The PDK used here is ASAP7 with modified .lib files: the timing, capacitance and power values were changed, while the .lef, .gds and wire RC files are unchanged. All results below are for the modified .lib, and differ from what the original PDK gives.

### config.mk
export PLATFORM = asap7
export DESIGN_NAME = dac_spi_streamer
export DESIGN_NICKNAME = d
export VERILOG_FILES = /design/src/rtl/dac_spi_streamer.sv
export SDC_FILE = /design/constraint.sdc
export NUM_CORES = 1
export LEC_CHECK = 0
export BC_NLDM_LIB_FILES = /design/modified/asap7sc7p5t_AO_RVT_FF_nldm_211120.lib /design/modified/asap7sc7p5t_INVBUF_RVT_FF_nldm_220122.lib /design/modified/asap7sc7p5t_OA_RVT_FF_nldm_211120.lib /design/modified/asap7sc7p5t_SIMPLE_RVT_FF_nldm_211120.lib /design/modified/asap7sc7p5t_SEQ_RVT_FF_nldm_220123.lib
export BUFFER_PORTS_ARGS = -buffer_cell BUFx2_ASAP7_75t_R
export CAP_MARGIN = 20
export CORE_MARGIN = 1.5
export CORE_UTILIZATION = 60
export CORNER = BC
export DETAILED_ROUTE_END_ITERATION = 16
export GPL_TIMING_DRIVEN = 0
export PLACE_DENSITY = 0.82
export SLEW_MARGIN = 20
export SYNTH_ARGS = -nofsm -noshare
export SYNTH_HDL_FRONTEND = slang
export SYNTH_SLANG_ARGS = --single-unit
export TNS_END_PERCENT = 50
### constraint.sdc
# times in ps, capacitances in fF
create_clock -name c50M -period 350 [get_ports c50M]
set_input_delay 70 -clock c50M [delete_from_list [all_inputs] [get_ports c50M]]
set_output_delay 70 -clock c50M [all_outputs]
set_load 0.5 [all_outputs]
### src/rtl/dac_spi_streamer.sv
// dac_spi_streamer
// Samples an 8-bit audio bus at a fixed rate and streams each sample to a
// serial DAC over a 3-wire SPI link (mode 0, MSB first). Each 16-bit frame is
// {CTRL_BITS, sample, 4'b0000}.
//
// Optional feature macro: DAC_MUTE_EN (adds the mute input; when high on the
// sample tick the transmitted sample is forced to midscale 8'h80).
//
// Ports:
//   c50M        in   50 MHz system clock
//   reset_n     in   asynchronous active-low reset
//   sample_in   in   8-bit unsigned audio sample
//   enable      in   streaming enable; low freezes the sample timer at 0
//   mute        in   (DAC_MUTE_EN only) force midscale on the tick cycle
//   dac_sclk    out  SPI clock, idles low
//   dac_mosi    out  SPI data
//   dac_cs_n    out  SPI chip select, active low
//   busy        out  high whenever a frame is in progress
//   frame_done  out  one-cycle pulse on the first idle cycle after a frame
//   overrun     out  one-cycle pulse when a sample tick is dropped
module dac_spi_streamer #(
   parameter int unsigned SAMPLE_DIV = 6250,
   parameter int unsigned SCLK_DIV   = 5,
   parameter logic [3:0]  CTRL_BITS  = 4'b0011
) (
   input  logic       c50M,
   input  logic       reset_n,
   input  logic [7:0] sample_in,
   input  logic       enable,
`ifdef DAC_MUTE_EN
   input  logic       mute,
`endif
   output logic       dac_sclk,
   output logic       dac_mosi,
   output logic       dac_cs_n,
   output logic       busy,
   output logic       frame_done,
   output logic       overrun
);

   localparam int unsigned TW = (SAMPLE_DIV > 1) ? $clog2(SAMPLE_DIV) : 1;
   localparam int unsigned HW = (SCLK_DIV > 1) ? $clog2(SCLK_DIV) : 1;
   localparam logic [TW-1:0] TMAX = TW'(SAMPLE_DIV - 1);
   localparam logic [HW-1:0] HMAX = HW'(SCLK_DIV - 1);

   typedef enum logic [1:0] {StIdle, StSetup, StShift, StHold} state_e;

   state_e        state_q, state_d;
   logic [TW-1:0] tmr_q, tmr_d;
   logic [HW-1:0] hcnt_q, hcnt_d;
   logic          phase_q, phase_d;   // current SCLK level during SHIFT
   logic [3:0]    bit_q, bit_d;
   logic [15:0]   shreg_q, shreg_d;
   logic          done_q, done_d;
   logic          ovr_q, ovr_d;

   logic          tick;
   logic          hdone;
   logic          bit_end;            // end of a high half: one bit period finished
   logic [7:0]    sample_sel;

   assign tick    = enable && (tmr_q == TMAX);
   assign hdone   = (hcnt_q == HMAX);
   assign bit_end = (state_q == StShift) && hdone && phase_q;

`ifdef DAC_MUTE_EN
   assign sample_sel = mute ? 8'h80 : sample_in;
`else
   assign sample_sel = sample_in;
`endif

   // State register
   always_ff @(posedge c50M or negedge reset_n) begin
      if (!reset_n) begin
         state_q <= StIdle;
      end else begin
         state_q <= state_d;
      end
   end

   // Next-state logic
   always_comb begin
      state_d = state_q;
      unique case (state_q)
         StIdle:  if (tick)                  state_d = StSetup;
         StSetup: if (hdone)                 state_d = StShift;
         StShift: if (bit_end && bit_q == 4'd15) state_d = StHold;
         StHold:  if (hdone)                 state_d = StIdle;
         default:                            state_d = StIdle;
      endcase
   end

   // Output decode; combinational so a reset clears the pins in the same cycle
   always_comb begin
      dac_cs_n = 1'b1;
      dac_sclk = 1'b0;
      dac_mosi = 1'b0;
      unique case (state_q)
         StSetup: begin
            dac_cs_n = 1'b0;
            dac_mosi = shreg_q[15];
         end
         StShift: begin
            dac_cs_n = 1'b0;
            dac_sclk = phase_q;
            dac_mosi = shreg_q[15];
         end
         default: ;
      endcase
   end

   assign busy       = (state_q != StIdle);
   assign frame_done = done_q;
   assign overrun    = ovr_q;

   // Datapath next-state
   always_comb begin
      tmr_d   = enable ? ((tmr_q == TMAX) ? '0 : tmr_q + TW'(1)) : '0;
      hcnt_d  = (state_q == StIdle || hdone) ? '0 : hcnt_q + HW'(1);
      phase_d = 1'b0;
      if (state_q == StShift) begin
         phase_d = hdone ? ~phase_q : phase_q;
      end
      bit_d = bit_q;
      if (state_q == StIdle) begin
         bit_d = 4'd0;
      end else if (bit_end) begin
         bit_d = bit_q + 4'd1;
      end
      // MOSI is shreg_q[15]; shifting after each high half makes the next bit
      // appear at the start of the following low half.
      shreg_d = shreg_q;
      if (state_q == StIdle && tick) begin
         shreg_d = {CTRL_BITS, sample_sel, 4'b0000};
      end else if (bit_end) begin
         shreg_d = {shreg_q[14:0], 1'b0};
      end
      done_d = (state_q == StHold) && hdone;
      ovr_d  = tick && (state_q != StIdle);
   end

   always_ff @(posedge c50M or negedge reset_n) begin
      if (!reset_n) begin
         tmr_q   <= '0;
         hcnt_q  <= '0;
         phase_q <= 1'b0;
         bit_q   <= 4'd0;
         shreg_q <= 16'h0000;
         done_q  <= 1'b0;
         ovr_q   <= 1'b0;
      end else begin
         tmr_q   <= tmr_d;
         hcnt_q  <= hcnt_d;
         phase_q <= phase_d;
         bit_q   <= bit_d;
         shreg_q <= shreg_d;
         done_q  <= done_d;
         ovr_q   <= ovr_d;
      end
   end

endmodule

### asap7_excerpts/config.mk
# Excerpt of asap7/config.mk
# A value set with ?= is a default, which the design's own settings replace.
export DONT_USE_CELLS          = *x1p*_ASAP7* *xp*_ASAP7*
export DONT_USE_CELLS          += SDF* ICG*
export IO_PLACER_H             ?= M4
export IO_PLACER_V             ?= M5
export PLACE_DENSITY ?= 0.60
export MIN_ROUTING_LAYER       ?= M2
export MIN_CLK_ROUTING_LAYER   ?= M4
export MAX_ROUTING_LAYER       ?= M7
### asap7_excerpts/tech.lef
# Excerpt of asap7/lef/asap7_tech_1x_201209.lef
LAYER M1
  TYPE ROUTING ;
  DIRECTION VERTICAL ;
  PITCH 0.036 ;
  WIDTH 0.018 ;
END M1
LAYER M2
  TYPE ROUTING ;
  DIRECTION HORIZONTAL ;
  WIDTH 0.018 ;
  PITCH 0.045 0.036 ;
END M2
LAYER M3
  TYPE ROUTING ;
  DIRECTION VERTICAL ;
  PITCH 0.036 ;
  WIDTH 0.018 ;
END M3
LAYER M4
  TYPE ROUTING ;
  DIRECTION HORIZONTAL ;
  PITCH 0.048 ;
  WIDTH 0.024 ;
END M4
LAYER M5
  TYPE ROUTING ;
  DIRECTION VERTICAL ;
  PITCH 0.048 ;
  WIDTH 0.024 ;
END M5
LAYER M6
  TYPE ROUTING ;
  DIRECTION HORIZONTAL ;
  PITCH 0.064 ;
  WIDTH 0.032 ;
END M6
LAYER M7
  TYPE ROUTING ;
  DIRECTION VERTICAL ;
  PITCH 0.064 ;
  WIDTH 0.032 ;
  TYPE ROUTING ;
  DIRECTION VERTICAL ;
END M7
# Excerpt of asap7/lef/asap7sc7p5t_28_R_1x_220121a.lef
SITE asap7sc7p5t
  CLASS CORE ;
  SIZE 0.054 BY 0.270 ;
END asap7sc7p5t
### asap7_excerpts/setRC.tcl
# Excerpt of asap7/setRC.tcl
# Resistance in kohm and capacitance in fF, per um of wire. Final timing uses extracted values instead.
set_layer_rc -layer M2 -resistance 4.62311E-02 -capacitance 1.84542E-01
set_layer_rc -layer M3 -resistance 3.63251E-02 -capacitance 1.53955E-01
set_layer_rc -layer M4 -resistance 2.03083E-02 -capacitance 1.89434E-01
set_layer_rc -layer M5 -resistance 1.93005E-02 -capacitance 1.71593E-01
set_layer_rc -layer M6 -resistance 1.18619E-02 -capacitance 1.76146E-01
set_layer_rc -layer M7 -resistance 1.25311E-02 -capacitance 1.47030E-01
set_wire_rc -signal -resistance 3.23151E-02 -capacitance 1.73323E-01
set_wire_rc -clock -resistance 5.13971E-02 -capacitance 1.44549E-01
### asap7_excerpts/modified/cells.lib
/* Modified .lib (not the original ASAP7 values) */
/* An excerpt, not the whole library; the values are the modified ones that the flow read. It holds,
   for a selection of cell families, the type with the most total area after synthesis. It also
   covers part of the worst setup path after synthesis. Some of that path's arcs have their delay
   table, with only the index points near the path's slews and loads. Further tables are examples,
   with their first few index points only. All files have the units and conditions of the first.
   Everything else is left out. */
/* /design/modified/asap7sc7p5t_AO_RVT_FF_nldm_211120.lib (modified) */
library (asap7sc7p5t_AO_RVT_FF_nldm_211120) {
  delay_model : table_lookup;
  capacitive_load_unit (1,ff);
  leakage_power_unit : "1pW";
  time_unit : "1ps";
  voltage_unit : "1V";
  input_threshold_pct_fall : 50;
  input_threshold_pct_rise : 50;
  nom_voltage : 0.77;
  output_threshold_pct_fall : 50;
  output_threshold_pct_rise : 50;
  slew_lower_threshold_pct_fall : 10;
  slew_lower_threshold_pct_rise : 10;
  slew_upper_threshold_pct_fall : 90;
  slew_upper_threshold_pct_rise : 90;
  lu_table_template (delay_template_7x7_x1) {
    variable_1 : input_net_transition;
    variable_2 : total_output_net_capacitance;
  }
  cell (AO21x1_ASAP7_75t_R) {
    area : 0.08748;
    leakage_power () {
      value : 91.8569;
    }
    pin (Y) {
      direction : output;
      function : "(A1 * A2) + (B)";
      timing () {
        related_pin : "A1";
        timing_sense : positive_unate;
        timing_type : combinational;
        cell_rise (delay_template_7x7_x1) {
          index_1 ("5, 10");
          index_2 ("0.72, 1.44, 2.88");
          values ( \
            "8.4908, 10.0572, 12.8628", \
            "9.09537, 10.6643, 13.4662" \
          );
        }
      }
    }
    pin (A1) {
      direction : input;
      capacitance : 0.731609;
      rise_capacitance : 0.731609;
      fall_capacitance : 0.721684;
    }
    pin (A2) {
      direction : input;
      capacitance : 0.748324;
      rise_capacitance : 0.748324;
      fall_capacitance : 0.748121;
    }
    pin (B) {
      direction : input;
      capacitance : 0.748666;
      rise_capacitance : 0.739645;
      fall_capacitance : 0.748666;
    }
  }
}
/* /design/modified/asap7sc7p5t_INVBUF_RVT_FF_nldm_220122.lib (modified) */
library (asap7sc7p5t_INVBUF_RVT_FF_nldm_211120) {
  lu_table_template (delay_template_7x7_x1) {
    variable_1 : input_net_transition;
    variable_2 : total_output_net_capacitance;
  }
  cell (BUFx2_ASAP7_75t_R) {
    area : 0.0729;
    leakage_power () {
      value : 98.2858;
    }
    pin (Y) {
      direction : output;
      function : "A";
      timing () {
        related_pin : "A";
        timing_sense : positive_unate;
        timing_type : combinational;
        cell_rise (delay_template_7x7_x1) {
          index_1 ("5, 10");
          index_2 ("1.44, 2.88");
          values ( \
            "7.6998, 9.08748", \
            "8.625, 10.0091" \
          );
        }
      }
    }
    pin (A) {
      direction : input;
      capacitance : 0.790548;
      rise_capacitance : 0.790548;
      fall_capacitance : 0.790087;
    }
  }
  cell (INVx1_ASAP7_75t_R) {
    area : 0.04374;
    leakage_power () {
      value : 30.0069;
    }
    pin (Y) {
      direction : output;
      function : "!A";
      timing () {
        related_pin : "A";
        timing_sense : negative_unate;
        timing_type : combinational;
        cell_rise (delay_template_7x7_x1) {
          index_1 ("5, 10");
          index_2 ("0.72, 1.44, 2.88");
          values ( \
            "3.24328, 4.47649, 6.89132", \
            "4.16623, 5.52662, 7.93057" \
          );
        }
      }
    }
    pin (A) {
      direction : input;
      capacitance : 0.74525;
      rise_capacitance : 0.745209;
      fall_capacitance : 0.74525;
    }
  }
}
/* /design/modified/asap7sc7p5t_OA_RVT_FF_nldm_211120.lib (modified) */
library (asap7sc7p5t_OA_RVT_FF_nldm_211120) {
  lu_table_template (delay_template_7x7_x1) {
    variable_1 : input_net_transition;
    variable_2 : total_output_net_capacitance;
  }
  cell (OA211x2_ASAP7_75t_R) {
    area : 0.11664;
    leakage_power () {
      value : 196.667;
    }
    pin (Y) {
      direction : output;
      function : "(A1 * B * C) + (A2 * B * C)";
      timing () {
        related_pin : "A1";
        timing_sense : positive_unate;
        timing_type : combinational;
        cell_rise (delay_template_7x7_x1) {
          index_1 ("5, 10, 20");
          index_2 ("1.44, 2.88, 5.76");
          values ( \
            "11.6154, 13.3461, 16.2046", \
            "12.4672, 14.1405, 17.0127", \
            "14.1073, 15.8212, 18.6826" \
          );
        }
      }
    }
    pin (A1) {
      direction : input;
      capacitance : 0.600694;
      rise_capacitance : 0.595669;
      fall_capacitance : 0.600694;
    }
    pin (A2) {
      direction : input;
      capacitance : 0.633165;
      rise_capacitance : 0.632774;
      fall_capacitance : 0.633165;
    }
    pin (B) {
      direction : input;
      capacitance : 0.485089;
      rise_capacitance : 0.485089;
      fall_capacitance : 0.477623;
    }
    pin (C) {
      direction : input;
      capacitance : 0.49646;
      rise_capacitance : 0.49646;
      fall_capacitance : 0.487448;
    }
  }
}
/* /design/modified/asap7sc7p5t_SIMPLE_RVT_FF_nldm_211120.lib (modified) */
library (asap7sc7p5t_SIMPLE_RVT_FF_nldm_250407) {
  lu_table_template (delay_template_7x7) {
    variable_1 : input_net_transition;
    variable_2 : total_output_net_capacitance;
  }
  power_lut_template (power_template_7x7) {
    variable_1 : input_transition_time;
    variable_2 : total_output_net_capacitance;
  }
  cell (AND3x1_ASAP7_75t_R) {
    area : 0.08748;
    cell_leakage_power : 87.6959;
    leakage_power () {
      value : 87.6959;
    }
    pin (Y) {
      direction : output;
      function : "(A * B * C)";
      internal_power () {
        related_pin : "C";
        rise_power (power_template_7x7) {
          index_1 ("5, 10, 20");
          index_2 ("0.72, 1.44, 2.88");
          values ( \
            "0.325912, 0.334763, 0.345443", \
            "0.316302, 0.325058, 0.335771", \
            "0.307386, 0.313114, 0.322657" \
          );
        }
      }
    }
    pin (A) {
      direction : input;
      capacitance : 0.803586;
      rise_capacitance : 0.802479;
      fall_capacitance : 0.803586;
    }
    pin (B) {
      direction : input;
      capacitance : 0.75331;
      rise_capacitance : 0.75331;
      fall_capacitance : 0.739569;
    }
    pin (C) {
      direction : input;
      capacitance : 0.793863;
      rise_capacitance : 0.793863;
      fall_capacitance : 0.779178;
    }
  }
  cell (AND3x2_ASAP7_75t_R) {
    area : 0.10206;
    pin (Y) {
      direction : output;
      function : "(A * B * C)";
      timing () {
        related_pin : "B";
        timing_sense : positive_unate;
        timing_type : combinational;
        cell_rise (delay_template_7x7) {
          index_1 ("5, 10");
          index_2 ("1.44, 2.88");
          values ( \
            "14.1385, 16.1597", \
            "14.8082, 16.8295" \
          );
        }
      }
    }
    pin (A) {
      direction : input;
      capacitance : 0.804575;
      rise_capacitance : 0.803516;
      fall_capacitance : 0.804575;
    }
    pin (B) {
      direction : input;
      capacitance : 0.753172;
      rise_capacitance : 0.753172;
      fall_capacitance : 0.739661;
    }
    pin (C) {
      direction : input;
      capacitance : 0.793987;
      rise_capacitance : 0.793987;
      fall_capacitance : 0.779421;
    }
  }
  cell (NAND2x1_ASAP7_75t_R) {
    area : 0.08748;
    cell_leakage_power : 127.79;
    leakage_power () {
      value : 127.79;
    }
    pin (Y) {
      direction : output;
      function : "(!A) + (!B)";
      timing () {
        related_pin : "B";
        timing_sense : negative_unate;
        timing_type : combinational;
        cell_rise (delay_template_7x7) {
          index_1 ("10, 20, 40");
          index_2 ("0.72, 1.44");
          values ( \
            "5.15055, 6.54482", \
            "6.63049, 8.4744", \
            "8.7976, 11.2134" \
          );
        }
      }
      internal_power () {
        related_pin : "B";
        rise_power (power_template_7x7) {
          index_1 ("5, 10, 20");
          index_2 ("0.72, 1.44");
          values ( \
            "0.295251, 0.322805", \
            "0.269286, 0.293192", \
            "0.260107, 0.274408" \
          );
        }
      }
    }
    pin (A) {
      direction : input;
      capacitance : 1.23004;
      rise_capacitance : 1.23004;
      fall_capacitance : 1.19165;
    }
    pin (B) {
      direction : input;
      capacitance : 1.23183;
      rise_capacitance : 1.22999;
      fall_capacitance : 1.23183;
    }
  }
  cell (NOR2x1_ASAP7_75t_R) {
    area : 0.08748;
    cell_leakage_power : 55.0475;
    leakage_power () {
      value : 55.0475;
    }
    pin (Y) {
      direction : output;
      function : "(!A * !B)";
      timing () {
        related_pin : "A";
        timing_sense : negative_unate;
        timing_type : combinational;
        cell_rise (delay_template_7x7) {
          index_1 ("5, 10, 20");
          index_2 ("0.72, 1.44");
          values ( \
            "4.46188, 5.70414", \
            "5.26333, 6.54524", \
            "6.29585, 7.82425" \
          );
        }
      }
    }
    pin (A) {
      direction : input;
      capacitance : 1.42717;
      rise_capacitance : 1.3791;
      fall_capacitance : 1.42717;
    }
    pin (B) {
      direction : input;
      capacitance : 1.44649;
      rise_capacitance : 1.44649;
      fall_capacitance : 1.44392;
    }
  }
  cell (OR3x1_ASAP7_75t_R) {
    area : 0.08748;
    cell_leakage_power : 120.131;
    leakage_power () {
      value : 120.131;
    }
    pin (Y) {
      direction : output;
      function : "(A) + (B) + (C)";
    }
    pin (A) {
      direction : input;
      capacitance : 0.843267;
      rise_capacitance : 0.843267;
      fall_capacitance : 0.841682;
    }
    pin (B) {
      direction : input;
      capacitance : 0.791011;
      rise_capacitance : 0.775883;
      fall_capacitance : 0.791011;
    }
    pin (C) {
      direction : input;
      capacitance : 0.833686;
      rise_capacitance : 0.81678;
      fall_capacitance : 0.833686;
    }
  }
  cell (OR4x2_ASAP7_75t_R) {
    area : 0.11664;
    pin (Y) {
      direction : output;
      function : "(A) + (B) + (C) + (D)";
      timing () {
        related_pin : "D";
        timing_sense : positive_unate;
        timing_type : combinational;
        cell_fall (delay_template_7x7) {
          index_1 ("10, 20, 40, 80");
          index_2 ("2.88, 5.76");
          values ( \
            "33.191, 38.0643", \
            "34.5533, 39.4301", \
            "37.0021, 41.8837", \
            "40.667, 45.6994" \
          );
        }
      }
    }
    pin (A) {
      direction : input;
      capacitance : 0.847469;
      rise_capacitance : 0.847469;
      fall_capacitance : 0.845988;
    }
    pin (B) {
      direction : input;
      capacitance : 0.792021;
      rise_capacitance : 0.776932;
      fall_capacitance : 0.792021;
    }
    pin (C) {
      direction : input;
      capacitance : 0.789071;
      rise_capacitance : 0.773338;
      fall_capacitance : 0.789071;
    }
    pin (D) {
      direction : input;
      capacitance : 0.812332;
      rise_capacitance : 0.794657;
      fall_capacitance : 0.812332;
    }
  }
  cell (OR5x1_ASAP7_75t_R) {
    area : 0.11664;
    pin (Y) {
      direction : output;
      function : "(A) + (B) + (C) + (D) + (E)";
      timing () {
        related_pin : "E";
        timing_sense : positive_unate;
        timing_type : combinational;
        cell_fall (delay_template_7x7) {
          index_1 ("10, 20, 40, 80");
          index_2 ("0.72, 1.44, 2.88, 5.76");
          values ( \
            "30.0798, 33.0253, 37.8264, 45.7263", \
            "31.4324, 34.3802, 39.1747, 47.0627", \
            "33.6437, 36.6053, 41.4046, 49.3221", \
            "36.4433, 39.4973, 44.4407, 52.4709" \
          );
        }
      }
    }
    pin (A) {
      direction : input;
      capacitance : 0.731869;
      rise_capacitance : 0.731869;
      fall_capacitance : 0.729412;
    }
    pin (B) {
      direction : input;
      capacitance : 0.673997;
      rise_capacitance : 0.659298;
      fall_capacitance : 0.673997;
    }
    pin (C) {
      direction : input;
      capacitance : 0.671411;
      rise_capacitance : 0.656;
      fall_capacitance : 0.671411;
    }
    pin (D) {
      direction : input;
      capacitance : 0.671935;
      rise_capacitance : 0.655326;
      fall_capacitance : 0.671935;
    }
    pin (E) {
      direction : input;
      capacitance : 0.724527;
      rise_capacitance : 0.706861;
      fall_capacitance : 0.724527;
    }
  }
  cell (OR5x2_ASAP7_75t_R) {
    area : 0.13122;
    pin (Y) {
      direction : output;
      function : "(A) + (B) + (C) + (D) + (E)";
      timing () {
        related_pin : "B";
        timing_sense : positive_unate;
        timing_type : combinational;
        cell_fall (delay_template_7x7) {
          index_1 ("10, 20, 40");
          index_2 ("2.88, 5.76, 11.52");
          values ( \
            "36.6599, 41.9822, 50.5752", \
            "38.5824, 43.9066, 52.492", \
            "42.6801, 47.9864, 56.5883" \
          );
        }
      }
    }
    pin (A) {
      direction : input;
      capacitance : 0.731769;
      rise_capacitance : 0.731769;
      fall_capacitance : 0.729833;
    }
    pin (B) {
      direction : input;
      capacitance : 0.67408;
      rise_capacitance : 0.659417;
      fall_capacitance : 0.67408;
    }
    pin (C) {
      direction : input;
      capacitance : 0.671515;
      rise_capacitance : 0.65596;
      fall_capacitance : 0.671515;
    }
    pin (D) {
      direction : input;
      capacitance : 0.671355;
      rise_capacitance : 0.654834;
      fall_capacitance : 0.671355;
    }
    pin (E) {
      direction : input;
      capacitance : 0.7255;
      rise_capacitance : 0.708029;
      fall_capacitance : 0.7255;
    }
  }
  cell (TIEHIx1_ASAP7_75t_R) {
    area : 0.04374;
    cell_leakage_power : 1.57402;
    leakage_power () {
      value : 1.57402;
    }
    pin (H) {
      direction : output;
      function : "1";
    }
  }
  cell (XOR2x2_ASAP7_75t_R) {
    area : 0.16038;
    cell_leakage_power : 181.378;
    leakage_power () {
      value : 181.378;
    }
    pin (Y) {
      direction : output;
      function : "(A * !B) + (!A * B)";
      timing () {
        related_pin : "A";
        timing_sense : non_unate;
        timing_type : combinational;
        cell_rise (delay_template_7x7) {
          index_1 ("5, 10");
          index_2 ("1.44, 2.88, 5.76");
          values ( \
            "23.7056, 26.3587, 30.875", \
            "25.2114, 27.8687, 32.3841" \
          );
        }
      }
    }
    pin (A) {
      direction : input;
      capacitance : 1.11533;
      rise_capacitance : 1.02897;
      fall_capacitance : 1.11533;
    }
    pin (B) {
      direction : input;
      capacitance : 1.21155;
      rise_capacitance : 1.21155;
      fall_capacitance : 1.20422;
    }
  }
}
/* /design/modified/asap7sc7p5t_SEQ_RVT_FF_nldm_220123.lib (modified) */
library (asap7sc7p5t_SEQ_RVT_FF_nldm_220123) {
  lu_table_template (delay_template_7x7) {
    variable_1 : input_net_transition;
    variable_2 : total_output_net_capacitance;
  }
  power_lut_template (passive_power_template_7x1) {
    variable_1 : input_transition_time;
  }
  cell (DFFASRHQNx1_ASAP7_75t_R) {
    area : 0.37908;
    leakage_power () {
      value : 385.155;
    }
    pin (QN) {
      direction : output;
      function : "IQN";
      timing () {
        related_pin : "CLK";
        timing_sense : non_unate;
        timing_type : rising_edge;
        cell_fall (delay_template_7x7) {
          index_1 ("5, 10");
          index_2 ("5.76, 11.52, 23.04");
          values ( \
            "37.2173, 47.471, 65.7745", \
            "38.2304, 48.4837, 66.7715" \
          );
        }
      }
    }
    pin (CLK) {
      direction : input;
      capacitance : 0.644035;
      rise_capacitance : 0.644035;
      fall_capacitance : 0.643786;
      internal_power () {
        when : "(!D * !RESETN * !SETN * !QN)";
        rise_power (passive_power_template_7x1) {
          index_1 ("5, 10");
          values ( \
            "0.391365, 0.385702" \
          );
        }
      }
    }
    pin (D) {
      direction : input;
      capacitance : 0.797989;
      rise_capacitance : 0.797989;
      fall_capacitance : 0.794254;
    }
    pin (RESETN) {
      direction : input;
      capacitance : 1.02772;
      rise_capacitance : 1.02772;
      fall_capacitance : 1.02439;
    }
    pin (SETN) {
      direction : input;
      capacitance : 1.49051;
      rise_capacitance : 1.4875;
      fall_capacitance : 1.49051;
    }
    ff (IQN,IQNN) {
      clear : "!SETN";
      clocked_on : "CLK";
      next_state : "!D";
      preset : "!RESETN";
    }
  }
}
# results with the modified .lib
# After elaboration in Yosys (flattened, before gate mapping)
# Index checks and enable logic that the tools add are counted.
[word_totals] inputBits=11 word_cells=54 out_inout_bits=6 reg_bits=41
[op_classes] mux=17 eq_ne=11 addsub=3 reduce_logical=14 bitwise=1
[ops] op="$mux W16" count=2
[ops] op="$mux W13" count=2
[ops] op="$add A13 B1 Y13 const B" count=1
[ops] op="$eq A13 B13 Y1 const B" count=1
[ops] op="$ne A2 B2 Y1 const B" count=5
[ops] op="$mux W2" count=4
[ops] op="$mux W4" count=2
[ops] op="$pmux W2 S4" count=1
[ops] op="$logic_and A1 B1 Y1" count=7
[ops] op="$reduce_bool A2 Y1" count=3
[ops] op="$mux W1" count=5
[ops] op="$add A4 B1 Y4 const B" count=1
[ops] op="$eq A2 B2 Y1 const B" count=2
[ops] op="$eq A4 B4 Y1 const B" count=1
[ops] op="$reduce_and A4 Y1" count=1
[ops] op="$add A3 B1 Y3 const B" count=1
[ops] op="$eq A3 B3 Y1 const B" count=1
[ops] op="$mux W3" count=1
[ops] op="$eq A2 B1 Y1 const B" count=1
[ops] op="$logic_not A2 Y1" count=1
[ops] op="$reduce_or A2 Y1" count=1
[ops] op="$logic_or A1 B1 Y1" count=1
[ops] op="$not A1 Y1" count=1

# Logic depth before layout (Yosys ltp)
[depth] ltp_word=6 ltp_mapped=7 depth_no_buf=5

# Worst setup path before layout
# Ideal clock, no wire load.
[synth_timing] path_type="register -> register" startpoint="register tmr_q[0]" endpoint="register tmr_q[12]" setup_slack_ps=161.0 required_ps=340.4 n_path_buf=0 arrival_time_ps=179.4 setup_time_ps=9.6 synth_period_minus_slack_ps=189.0 path_stages_with_launch=6 path_cell_list="DFFASRHQNx1 -> OR5x2 -> OR4x2 -> OR5x1 -> NAND2x1 -> AND3x2"
[synth_via] elab_chain_cells=3 elab_cells_between_ends=4 cone_classes="1 x add/sub; 1 x eq/ne; 2 x mux"
[synth_rtl] element="from (decl)" line_no="49" text="logic [TW-1:0] tmr_q, tmr_d;"
[synth_rtl] element="from (signal assigned)" line_no="152" text="tmr_q <= tmr_d;"
[synth_rtl] element="$add A13 B1 Y13 or $eq A13 B13 Y1 (tied branches)" line_no="118" text="tmr_d = enable ? ((tmr_q == TMAX) ? '0 : tmr_q + TW'(1)) : '0;"
[synth_rtl] element="$mux W13 (*) (2 in a row)" line_no="118"
[synth_rtl] element="net tmr_d[12]" line_no="49"
# Mark *: on every way through the listed nets, which the timed path passes. The rest lies on a longest branch.
# A chain may end at the register's enable or synchronous reset.

# Final worst setup path
[layout_timing] startpoint="register state_q[0]" endpoint="output dac_sclk"
[layout_via] elab_chain_cells=2
[layout_rtl] element="from (decl)" line_no="48" text="state_e state_q, state_d;"
[layout_rtl] element="from (signal assigned)" line_no="75" text="state_q <= StIdle;"
[layout_rtl] element="from (signal assigned)" line_no="77" text="state_q <= state_d;"
[layout_rtl] element="$eq A2 B2 Y1" line_no="98" text="unique case (state_q)"
[layout_rtl] element="$mux W1" line_no="98"
[layout_rtl] element="to (decl)" line_no="33" text="output logic dac_sclk,"
# Every way passes these cells.

# Cells and area after synthesis, for the excerpt's cell types
[synth_cells_by_type] cell_type="DFFASRHQNx1" count=37 area_um2=14.026
[synth_cells_by_type] cell_type="NAND2x1" count=17 area_um2=1.487
[synth_cells_by_type] cell_type="AND3x1" count=14 area_um2=1.225
[synth_cells_by_type] cell_type="OA211x2" count=10 area_um2=1.166
[synth_cells_by_type] cell_type="XOR2x2" count=7 area_um2=1.123
[synth_cells_by_type] cell_type="OR3x1" count=11 area_um2=0.962
[synth_cells_by_type] cell_type="INVx1" count=21 area_um2=0.919
[synth_cells_by_type] cell_type="AO21x1" count=10 area_um2=0.875
[synth_cells_by_type] cell_type="OR5x1" count=4 area_um2=0.467
[synth_cells_by_type] cell_type="BUFx2" count=6 area_um2=0.437
[synth_cells_by_type] cell_type="NOR2x1" count=5 area_um2=0.437
[synth_cells_by_type] cell_type="OR4x2" count=2 area_um2=0.233
[synth_cells_by_type] cell_type="OR5x2" count=1 area_um2=0.131
[synth_cells_by_type] cell_type="AND3x2" count=1 area_um2=0.102
[synth_cells_by_type] cell_type="TIEHIx1" count=1 area_um2=0.044
[synth_cells_by_type] cell_type="types not in the excerpt (10)" count=31 area_um2=3.368
[synth_cells_by_type] cell_type="total" count=178 area_um2=27.002

# Cell delays on the worst setup path before layout
# Ideal clock, no wire load.
[synth_path_start] path_type="register -> register" launch_clk_at_ps=0.0
[synth_arcs] cell_type="DFFASRHQNx1" arc="CLK->QN" edges="rise->fall" input_slew_ps=0.0 fanout=7 load_cap_fF=6.31 cell_delay_ps=37.2 t_out_ps=37.2
[synth_arcs] cell_type="OR5x2" arc="B->Y" edges="fall->fall" input_slew_ps=28.4 fanout=5 load_cap_fF=4.78 cell_delay_ps=43.8 t_out_ps=81.0
[synth_arcs] cell_type="OR4x2" arc="D->Y" edges="fall->fall" input_slew_ps=21.5 fanout=6 load_cap_fF=5.51 cell_delay_ps=39.2 t_out_ps=120.2
[synth_arcs] cell_type="OR5x1" arc="E->Y" edges="fall->fall" input_slew_ps=21.1 fanout=3 load_cap_fF=2.71 cell_delay_ps=38.7 t_out_ps=158.9
[synth_arcs] cell_type="NAND2x1" arc="B->Y" edges="fall->rise" input_slew_ps=20.3 fanout=1 load_cap_fF=0.75 cell_delay_ps=6.7 t_out_ps=165.6
[synth_arcs] cell_type="AND3x2" arc="B->Y" edges="rise->rise" input_slew_ps=8.5 fanout=1 load_cap_fF=0.80 cell_delay_ps=13.7 t_out_ps=179.4
[synth_capture] arrival_time_ps=179.4 required_ps=340.4 setup_slack_ps=161.0

# results with the modified .lib
==> flow_summary_export.csv <==
group,metric,value,unit
timing,min_period_over_period,57.8,%
timing,tns,0,ps
place,portBuffers,16,
global_routing,grt_usage,6.06,%
yosys,ys_ff_latch,37,
timing,slew_headroom,69.4,%
power_and_ir_drop,power,0.000224,W
power_and_ir_drop,power.internal,0.000141,W
floorplan,die_h,9.71,um
detailed_routing,wl_per_cell,1.59,um
detailed_routing,via_count,1847,
global_routing,grt.m2_usage,12.7,%
global_routing,first_global_vias,1741,
setup_path,reg2reg_to,"tmr_q[12]",
detailed_routing,drtPass1Iterations,2,
clock_network,cts_max_path_buffers,2,
setup_path,critPathBufInv,5,
place,place_hpwl,339,um
min_path,min_to,"shreg_q[15]",
floorplan,dieArea,94.2,sq um
power_and_ir_drop,swShare,37.0,%
detailed_routing,drtIter0Drc,16,
finish,syn_to_final_growth,18.0,%
power_and_ir_drop,peakVddDrop,1870,uV
detailed_routing,ant_nets,0,
setup_path,cp_slowest_cell,"DFFASRHQNx1",
setup_path,crit_top_cell,"BUFx2",
min_path,hold_depth,2,
global_routing,grt-ovfl-total,0,
clock_network,clkTransAtPathRegs,19,ps
finish,fin_area,31.9,sq um
setup_path,arrival,132,ps
yosys,synth_area,27.0,sq um
place,pre_cts_ws,154,ps
power_and_ir_drop,clkPwrFrac,45.6,%
setup_path,crit_path_end_kind,"output port",
detailed_routing,drc,0,
detailed_routing,wl,455,um
timing,skew,3.46,ps
power_and_ir_drop,p_per_area,7040,nW/um^2
min_path,hp-class,"reg2reg",
timing,rsz0062_at_grt,"false",
timing,post-route-min-period,202,ps
floorplan,die_w,9.71,um
power_and_ir_drop,seq_power_share,47.0,%
global_routing,grt_pass1_wl,770,um
floorplan,io_pins,17,
place,globalplace.congestion,0.500,
setup_path,cpPeakStageDelay,27,ps
yosys,yosys_warnings,1,
timing,finalSetupViolations,0,
setup_path,worstPathMaxFanout,10,
place,post_dp_cell_area,31.1,sq um
setup_path,crit_type,"reg2out",
global_routing,top_usage_layer,"M3",
yosys,synthTopCellsByArea,"DFFASRHQNx1 (52%), NAND2x1 (5.5%), AND3x1 (4.5%), OA211x2 (4.3%), XOR2x2 (4.2%)",
timing,drv_slew,0,
yosys,synth_top_cell_by_area,"DFFASRHQNx1",
floorplan,core,43.4,sq um
yosys,seq_area_frac_synth,51.9,%
setup_path,worst_r2r_startpoint,"tmr_q[0]",
yosys,synth.avg_cell_area,0.152,sq um
clock_network,post_cts.repair.setup_buffers,0,
clock_network,cts_tree,"built",
timing,worst_slack,148,ps
detailed_routing,drt-vias-per-instance,6.46,
floorplan,row_count,24,
timing,fmax,4.95,GHz
global_routing,grtUsagem3,13.0,%
clock_network,insertion_delay,26,ps
global_routing,grtUsagem4,2.22,%
finish,drive_gt1_share,28.6,%
clock_network,cts.sinks,37,
timing,worstMarginPinSlew,98.1,ps
clock_network,postCtsHoldBufs,0,
setup_path,path_cells,"BUFx2, INVx1, OR3x1, BUFx2, INVx1, BUFx2",
run,cap_viol_max_count,0,
setup_path,startpoint_type,"flop",
clock_network,htreeDepth,2,
setup_path,required,280,ps
timing,hold_viol_final,0,
yosys,synth.distinct_cells,25,
finish,fin_util,73.5,%
clock_network,cts-root-buf,"BUFx2",
finish,nets,248,
power_and_ir_drop,p_sw,0.0000830,W
setup_path,crit_family,"buffers and inverters",
power_and_ir_drop,leakagePower,23.6,nW
clock_network,cts_resized,0,
clock_network,numCtsBuffers,5,
status,status,"complete, no violations",
power_and_ir_drop,combPwrFrac,7.4,%
yosys,syn-instance-count,178,
global_routing,grt_max_degree,38,
floorplan,start_util,62.2,%
setup_path,r2r_cells,5,
setup_path,r2r_slack,148,ps
finish,diodes,0,
yosys,synth_top_cell_area_share,51.9,%
min_path,hp-start,"shreg_q[14]",
-- routing by layer --
layer	vias to the layer above	routed length [um]
M5	0	8
M1	688	-
M2	1031	158
M4	13	40
M3	115	247
M6	0	0
M7	-	0
-- power groups by stage --
stage / combinational (W) / clock, W / sequential, W
after CTS: 0.0000163 / 0.000104 / 0.000105
final: 0.0000166 / 0.000102 / 0.000105
after detailed placement: 0.0000163 / 0 / 0.000109
after global routing: 0.0000175 / 0.000108 / 0.000105
after global placement: 0.0000160 / 0 / 0.000109
after floorplan: 0.00000975 / 0 / 0.000108
-- cells by family (layout without fill, tap and decap cells) --
family                    Yosys count  count (layout)  share of synthesized area [%]
buffers and inverters              27              51                           5.02
DFF                                37              37                           51.9
and+or+nand+nor                    76              76                           26.4
xor gates and xnor gates            9               9                           5.35
other                               1              37                          0.162
AOI/OAI and AO/OA                  28              28                           11.1
-- cell usage in the layout, fill, tap and decap left out, drive strengths merged, types with 10 or more instances in the layout --
master / n
BUF: 28
OR3: 14
TIEHI: 37
DFFASRHQN: 37
INV: 23
AND3: 15
AO21: 10
OA211: 10
NAND2: 17
-- how the worst max path moves through the flow --
stage / start / to / slack [ps] / depth (start not counted)
after floorplan: tmr_q[0] / tmr_q[12] / 161 / 5
after global placement: tmr_q[0] / tmr_q[12] / 156 / 5
after detailed placement: tmr_q[0] / tmr_q[12] / 154 / 5
after CTS: state_q[0] / dac_sclk / 148 / 6
after global routing: state_q[0] / dac_sclk / 144 / 6
final: state_q[0] / dac_sclk / 148 / 6
-- registers in the layout, summed over array words and instances, names as in the netlist --
name and count:
state_q 2, shreg_q 12, hcnt_q 3, bit_q 4
frame_done 1, phase_q 1, tmr_q 13, overrun 1
-- per-stage QoR --
step / hold slack (ps) / instances
final: 33.8 / 286
after global routing: 34.7 / 286
after CTS: 34.0 / 286
after detailed placement: 34.0 / 278
after global placement: 33.7 / 278
after floorplan: 32.6 / 214
-- cell usage after synthesis --
| cell type | count |
|---|---|
| OR2x2 | 4 |
| OA211x2 | 10 |
| TIEHIx1 | 1 |
| OA22x2 | 1 |
| OR5x1 | 4 |
| XNOR2x2 | 2 |
| OR4x1 | 4 |
| AND5x1 | 1 |
| NAND2x1 | 17 |
| AND2x2 | 7 |
| AND3x2 | 1 |
| OAI21x1 | 6 |
| XOR2x2 | 7 |
| INVx1 | 21 |
| AND4x1 | 2 |
| OR5x2 | 1 |
| OR3x1 | 11 |
| NOR2x1 | 5 |
| DFFASRHQNx1 | 37 |
| AOI21x1 | 1 |
| BUFx2 | 6 |
| AO21x1 | 10 |
| OR4x2 | 2 |
| OR3x4 | 3 |
| AND3x1 | 14 |
-- worst reg2reg max path, stage delays in order (launching register included) --
cell and delay (ps):
DFFASRHQNx1 42, OR5x2 47, OR4x2 42, OR5x1 40, NAND2x1 8, AND3x2 14
-- final cells by class --
type | count | area [sq um]
Tap cell | 48 | 1.40
Inverter | 21 | 0.919
Fill cell | 235 | 11.5
Tie cell | 37 | 1.62
Buffer | 6 | 0.437
Multi-Input combinational cell | 113 | 11.6
Sequential cell | 37 | 14.0
Timing Repair Buffer | 16 | 1.17
Clock inverter | 2 | 0.190
Clock buffer | 6 | 0.539
(Power assumes the default switching activity.)
